**src/rtl/conv_strip_ctrl_pkg.sv**
```systemverilog
// Shared types and default geometry for the 3x3-window strip sequencer.
package conv_strip_ctrl_pkg;

  localparam int IMG_W_D      = 256;
  localparam int PAD_W_D      = IMG_W_D + 2;
  localparam int STRIP_ROWS_D = 32;
  localparam int PIPE_LAT_D   = 2;
  localparam int AW_D         = 15;

  // Beats in one padded load and windows in one run.
  localparam int LOAD_N_D = PAD_W_D * (STRIP_ROWS_D + 2);
  localparam int RUN_N_D  = IMG_W_D * STRIP_ROWS_D;

  typedef enum logic [2:0] {
    IDLE  = 3'd0,
    LOAD  = 3'd1,
    RUN   = 3'd2,
    DRAIN = 3'd3,
    DONE  = 3'd4
  } state_e;

endpackage

```
**src/rtl/conv_strip_ctrl_if.sv**
```systemverilog
// Load stream, read-memory write port and window/result strobes of the strip sequencer.
interface conv_strip_ctrl_if
  import conv_strip_ctrl_pkg::*;
#(
  parameter int AW = AW_D
);
  // A load beat transfers in the cycle where in_valid and in_ready are both high;
  // the source may drop in_valid at any time and the sequencer never stalls a held beat.
  logic          in_valid;
  logic          in_ready;
  logic          mem_we;
  logic [AW-1:0] mem_waddr;
  logic          rd;
  logic [7:0]    col;
  logic [4:0]    row;
  logic          wr;

  modport master (
    input  in_valid,
    output in_ready, mem_we, mem_waddr, rd, col, row, wr
  );

  modport slave (
    output in_valid,
    input  in_ready, mem_we, mem_waddr, rd, col, row, wr
  );

endinterface

```
**src/rtl/conv_strip_ctrl_strip_win_cnt.sv**
```systemverilog
// Row-major window position counter: col wraps at IMG_W-1 and bumps row; last marks the final window.
module strip_win_cnt #(
  parameter int IMG_W      = 256,
  parameter int STRIP_ROWS = 32
) (
  input  logic       clk,
  input  logic       rst_n,
  input  logic       clr,
  input  logic       en,
  output logic [7:0] col,
  output logic [4:0] row,
  output logic       last
);

  localparam logic [7:0] COL_LAST = 8'(IMG_W - 1);
  localparam logic [4:0] ROW_LAST = 5'(STRIP_ROWS - 1);

  assign last = (col == COL_LAST) && (row == ROW_LAST);

  always_ff @(posedge clk) begin
    if (!rst_n || clr) begin
      col <= '0;
      row <= '0;
    end else if (en) begin
      if (col == COL_LAST) begin
        col <= '0;
        row <= (row == ROW_LAST) ? '0 : row + 5'd1;
      end else begin
        col <= col + 8'd1;
      end
    end
  end

endmodule

```
**src/rtl/conv_strip_ctrl.sv**
```systemverilog
// Strip sequencer: load padded pixels, sweep one 3x3 window per cycle, drain the filter pipe.
// Defining CTRL_PAUSE_EN adds a pause input that stalls the window sweep in RUN.
module conv_strip_ctrl
  import conv_strip_ctrl_pkg::*;
#(
  parameter int IMG_W      = IMG_W_D,
  parameter int PAD_W      = PAD_W_D,
  parameter int STRIP_ROWS = STRIP_ROWS_D,
  parameter int PIPE_LAT   = PIPE_LAT_D,
  parameter int AW         = AW_D
) (
  input  logic   clk,
  input  logic   rst_n,
  input  logic   start,
`ifdef CTRL_PAUSE_EN
  input  logic   pause,
`endif
  output logic   busy,
  output logic   done,
  output logic   mem_clr,
  output state_e state,
  conv_strip_ctrl_if.master bus
);

  localparam int              LOAD_N    = PAD_W * (STRIP_ROWS + 2);
  localparam logic [AW-1:0]   LOAD_LAST = AW'(LOAD_N - 1);

  state_e              state_q, state_d;
  logic [AW-1:0]       load_cnt;
  logic [PIPE_LAT-1:0] vld_sr, sr_shift;
  logic                in_ready, rd, accept, stall, win_last, drain_empty;
  logic [7:0]          col;
  logic [4:0]          row;

`ifdef CTRL_PAUSE_EN
  assign stall = pause;
`else
  assign stall = 1'b0;
`endif

  assign accept = bus.in_valid & in_ready;

  // DRAIN ends once nothing is left to shift toward wr after this cycle.
  assign sr_shift    = vld_sr << 1;
  assign drain_empty = (sr_shift == '0);

  strip_win_cnt #(
    .IMG_W      (IMG_W),
    .STRIP_ROWS (STRIP_ROWS)
  ) u_win (
    .clk   (clk),
    .rst_n (rst_n),
    .clr   (state_q == IDLE),
    .en    (rd),
    .col   (col),
    .row   (row),
    .last  (win_last)
  );

  always_ff @(posedge clk) begin
    if (!rst_n) begin
      state_q  <= IDLE;
      load_cnt <= '0;
      vld_sr   <= '0;
    end else begin
      state_q <= state_d;
      vld_sr  <= sr_shift | PIPE_LAT'(rd);
      if (state_q == IDLE) begin
        load_cnt <= '0;
      end else if (accept) begin
        load_cnt <= (load_cnt == LOAD_LAST) ? '0 : load_cnt + 1'b1;
      end
    end
  end

  always_comb begin
    state_d  = state_q;
    in_ready = 1'b0;
    rd       = 1'b0;
    busy     = 1'b0;
    done     = 1'b0;
    mem_clr  = 1'b0;
    case (state_q)
      IDLE: begin
        if (start) state_d = LOAD;
      end
      LOAD: begin
        in_ready = 1'b1;
        busy     = 1'b1;
        if (bus.in_valid && (load_cnt == LOAD_LAST)) state_d = RUN;
      end
      RUN: begin
        busy = 1'b1;
        rd   = ~stall;
        if (!stall && win_last) state_d = DRAIN;
      end
      DRAIN: begin
        busy = 1'b1;
        if (drain_empty) state_d = DONE;
      end
      DONE: begin
        done    = 1'b1;
        mem_clr = 1'b1;
        state_d = IDLE;
      end
      default: state_d = IDLE;
    endcase
  end

  assign state         = state_q;
  assign bus.in_ready  = in_ready;
  assign bus.mem_we    = accept;
  assign bus.mem_waddr = load_cnt;
  assign bus.rd        = rd;
  assign bus.col       = col;
  assign bus.row       = row;
  assign bus.wr        = vld_sr[PIPE_LAT-1];

endmodule

```
**src/flat_wrapper.sv**
```systemverilog
// flat-port wrapper written by rule: the top's interface ports become plain ports
module conv_strip_ctrl_flat import conv_strip_ctrl_pkg::*;
#(
  parameter int IMG_W      = IMG_W_D,
  parameter int PAD_W      = PAD_W_D,
  parameter int STRIP_ROWS = STRIP_ROWS_D,
  parameter int PIPE_LAT   = PIPE_LAT_D,
  parameter int AW         = AW_D
)
  (clk, rst_n, start, busy, done, mem_clr, state, bus_in_valid, bus_in_ready, bus_mem_we, bus_mem_waddr, bus_rd, bus_col, bus_row, bus_wr);
  conv_strip_ctrl_if #(.AW(AW)) bus_i ();
  input  logic clk;
  input  logic rst_n;
  input  logic start;
  output logic busy;
  output logic done;
  output logic mem_clr;
  output state_e state;
  input wire logic [$bits(bus_i.in_valid)-1:0] bus_in_valid;
  output wire logic [$bits(bus_i.in_ready)-1:0] bus_in_ready;
  output wire logic [$bits(bus_i.mem_we)-1:0] bus_mem_we;
  output wire logic [$bits(bus_i.mem_waddr)-1:0] bus_mem_waddr;
  output wire logic [$bits(bus_i.rd)-1:0] bus_rd;
  output wire logic [$bits(bus_i.col)-1:0] bus_col;
  output wire logic [$bits(bus_i.row)-1:0] bus_row;
  output wire logic [$bits(bus_i.wr)-1:0] bus_wr;
  assign bus_i.in_valid = bus_in_valid;
  assign bus_in_ready = bus_i.in_ready;
  assign bus_mem_we = bus_i.mem_we;
  assign bus_mem_waddr = bus_i.mem_waddr;
  assign bus_rd = bus_i.rd;
  assign bus_col = bus_i.col;
  assign bus_row = bus_i.row;
  assign bus_wr = bus_i.wr;
  conv_strip_ctrl #(.IMG_W(IMG_W), .PAD_W(PAD_W), .STRIP_ROWS(STRIP_ROWS), .PIPE_LAT(PIPE_LAT), .AW(AW)) u_core (.clk(clk), .rst_n(rst_n), .start(start), .busy(busy), .done(done), .mem_clr(mem_clr), .state(state), .bus(bus_i));
endmodule
```
**config.mk**
```make
export PLATFORM = asap7
export DESIGN_NAME = conv_strip_ctrl_flat
export DESIGN_NICKNAME = d
export VERILOG_FILES = /design/src/rtl/conv_strip_ctrl_pkg.sv /design/src/rtl/conv_strip_ctrl_if.sv /design/src/rtl/conv_strip_ctrl_strip_win_cnt.sv /design/src/rtl/conv_strip_ctrl.sv /design/src/flat_wrapper.sv
export SDC_FILE = /design/constraint.sdc
export NUM_CORES = 1
export LEC_CHECK = 0
export ABC_AREA = 1
export BUFFER_PORTS_ARGS = -buffer_cell BUFx3_ASAP7_75t_R
export CAP_MARGIN = 20
export CELL_PAD_IN_SITES_DETAIL_PLACEMENT = 0
export CELL_PAD_IN_SITES_GLOBAL_PLACEMENT = 1
export CORE_UTILIZATION = 39
export CORNER = TC
export DETAILED_ROUTE_END_ITERATION = 10
export PLACE_DENSITY = 0.82
export SYNTH_ARGS = -nofsm -noshare
export SYNTH_HDL_FRONTEND = slang
export SYNTH_SLANG_ARGS = --single-unit
```
**constraint.sdc**
```tcl
# times in ps, capacitances in fF
create_clock -name clk -period 255 [get_ports clk]
set_clock_uncertainty 15 [all_clocks]
set_input_delay 12.75 -clock clk [delete_from_list [all_inputs] [get_ports clk]]
set_output_delay 12.75 -clock clk [all_outputs]
set_load 2 [all_outputs]
```
==> flow_summary_export.csv <==
group,metric,value,unit
clock_tree,cts.clk_slew.worst_paths,34,ps
critical_path,worstPathRequired,227,ps
pwr,clock_power_share,18.7,%
sta,relSlewSlack,84.1,%
routing,wirelength,559,microns
yosys,synth_async_sr_flop_share,0,%
clock_tree,root_buffer,"BUFx2",
floorplan,boundaryPins,42,
floorplan,rows,32,
clock_tree,h-tree-depth,2,
global_route,overflow,0,
pwr,internal_power,292,uW
floorplan,coreArea,76.0,sq um
yosys,yosysTopAreaCellShare,31.6,%
yosys,netlist_area,30.5,sq um
layout,area_growth,28.9,%
hold_path,hold_path_class,"input port to flip-flop",
clock_tree,clk_latency,52,ps
critical_path,reg2reg_slack,2,ps
pwr,power.switching,175,uW
sta,hold_viol_final,0,
yosys,synthCells,260,
critical_path,cp_max_fo,7,
routing,m2_length,226,microns
yosys,synth_common_cells,"46 x INVx1, 38 x NOR2x1, 33 x DFFHQNx1, 27 x NAND2x1, 20 x AND3x1",
routing,vias_per_cell,5.55,
placed_design,post_dp_cell_area,37.8,sq um
sta,rsz0062_at_grt,"yes",
routing,drt-initial-drc-count,43,
yosys,yosysTopAreaCell,"DFFHQNx1",
pwr,finalPower,468,uW
placed_design,placement.io_buffers,41,
critical_path,end_kind,"output port",
pwr,seq_power_share,37.2,%
yosys,ys_top_cells_by_area,"DFFHQNx1 32%, NOR2x1 11%, NAND2x1 7.8%, INVx1 6.6%, AND3x1 5.7%",
critical_path,cp.arrival,228,ps
layout,nets,342,
yosys,yosysSeqAreaShare,31.6,%
global_route,grt_pass1_vias,2225,
critical_path,critical_path_class,"flip-flop to output port",
status,status,"complete, but fails checks",
placed_design,gp_congestion,0.532,
pwr,irDropWorstVdd,3.63,mV
run,drv_cap,0,
yosys,synth.distinct_cells,32,
floorplan,dieArea,117,sq um
placed_design,dp_hpwl,466,microns
sta,tightestPinTransition,50.9,ps
sta,setup_ws,-0.595,ps
floorplan,die_h,10.8,microns
sta,finalCritPeriodShare,100,%
layout,diodes,0,
routing,vias,2236,
routing,route.m4.wl,38,microns
layout,design_area,39.2,sq um
sta,min_period,256,ps
yosys,ys_seq_elements,33,
pwr,netSwitchingFraction,37.5,%
status,violations,"negative setup slack",
yosys,syn_area_per_cell,0.117,sq um
pwr,power.density,11900,nW/um^2
yosys,synth_flop_cell,"DFFHQNx1",
layout,n_fill_cell,466,
pwr,pwr-share-comb,44.1,%
routing,wl_per_cell,1.39,microns
floorplan,start_util,40.1,%
global_route,grt_max_degree,11,
layout,drive_above_1_share,39.2,%
pwr,leakagePower,0.0407,uW
sta,setup_violations,1,
routing,drcViolationCount,0,
critical_path,startpoint_type,"flip-flop",
global_route,gr-usage-all-layers,6.05,%
yosys,synth.most_common_cell,"INVx1",
routing,wl_m3,273,microns
yosys,synth_warnings,1,
sta,drv_slew,0,
sta,fmax,3910,MHz
clock_tree,clock-sinks,33,
routing,dr.pass1.iters,3,
floorplan,die_x,10.8,microns
yosys,synth_nets,264,
clock_tree,cts_tree,"built",
clock_tree,cts_buffer_depth,2,
global_route,grt_pass1_wl,950,microns
clock_tree,numCtsBuffers,5,
routing,final_antenna_net_count,0,
## through the flow
step	setup WS (ps)	std cells	TNS, ps	hold WS [ps]	util, %
3_5_place_dp	5.49	387	0	20.1	49.7
4_1_cts	-2.25	403	-3.85	1.82	51.4
5_1_grt	-9.62	403	-24.5	2.03	51.6
2_1_floorplan	-8.73	260	-9.45	-1.79	-
6_report	-0.595	403	-0.595	2.99	51.6
3_3_place_gp	9.10	387	0	19.3	49.7
## layout make-up
cell class	count	area (sq um)	area share (%)
repair buffers	79	7.29	18.6
flip-flops and latches	33	9.62	24.5
clock inverters	1	0.0729	0.186
clock buffers	7	0.554	1.41
multi-input cells	169	17.5	44.5
well taps	64	1.87	4.75
inverters	50	2.38	6.05
## timing repair
action / 4_1_cts / 5_1_grt
endpoints found under the hold margin: 7 / 0
gates cloned: 0 / 0
resized for setup: 2 / 3
setup buffers: 2 / 0
setup endpoints to repair: 2 / 7
pin swaps: 0 / 4
hold buffers: 6 / 0
## critical path, cell delays in order, from the launching register on
cell and delay (ps):
DFFHQNx1 69, BUFx6f 31, INVx11 8, AND3x4 27, BUFx6f 22, BUFx6f 18
## cells in the final DEF (no fill, tap or decap), drive strengths merged, types with 2 or more instances in the layout
cell type	synthesis	layout
NAND2	31	31
BUF	8	86
OA21	10	10
INV	50	51
AND2	12	12
AO21	10	10
OA211	2	2
DFFHQN	33	33
NOR3	3	3
XOR2	4	4
OR4	3	3
NAND3	5	5
OAI21	9	9
OR3	3	3
AOI21	10	10
NOR2	42	42
AND3	22	22
## cell families (layout without fill, tap and decap cells)
family	after synthesis	in the layout	share of synthesized area, %
AOI/OAI and AO/OA	42	42	14.8
and+or+nand+nor	123	123	40.2
buffers and inverters	58	137	11.3
xor gates and xnor gates	4	4	2.11
DFF	33	33	31.6
## metal layers
layer / vias to the layer above / global-route usage [%] / part of all wire, %
M1: 965 / - / -
M2: 1161 / 13.2 / 40
M3: 86 / 12.0 / 49
M4: 24 / 2.37 / 6.8
M5: 0 / 1.94 / 3.8
M6: 0 / 0 / 0
M7: - / 0 / 0
## power groups by stage
stage               registers, uW  logic (uW)  clock network (uW)
finish                        174         206                87.4
global route                  175         217                93.7
CTS                           174         209                88.4
detailed placement            181         202                   0
global placement              181         201                   0
floorplan                     179         152                   0
## flip-flops by register name (all words and copies together) (netlist names)
register / flops
u_core.state: 3
u_core.bus.mem_waddr: 15
u_core.u_win.row: 5
u_core.u_win.col: 8
u_core.vld_sr: 2
## path summary, 6_finish.rpt
kind | startpoint | end | cells past startpoint
worst max register to register | u_core.state[1]$_SDFFE_PN0P_ | u_core.u_win.col[7]$_SDFFE_PP0P_ | 7
worst min-delay path | bus_in_valid | u_core.state[0]$_SDFFE_PN0P_ | 6
worst min register to register | u_core.vld_sr[0]$_SDFF_PN0_ | u_core.vld_sr[1]$_SDFF_PN0_ | 1
worst max-delay path | u_core.state[1]$_SDFFE_PN0P_ | bus_rd | 5
Note: power is estimated with default switching activity, not from simulation.
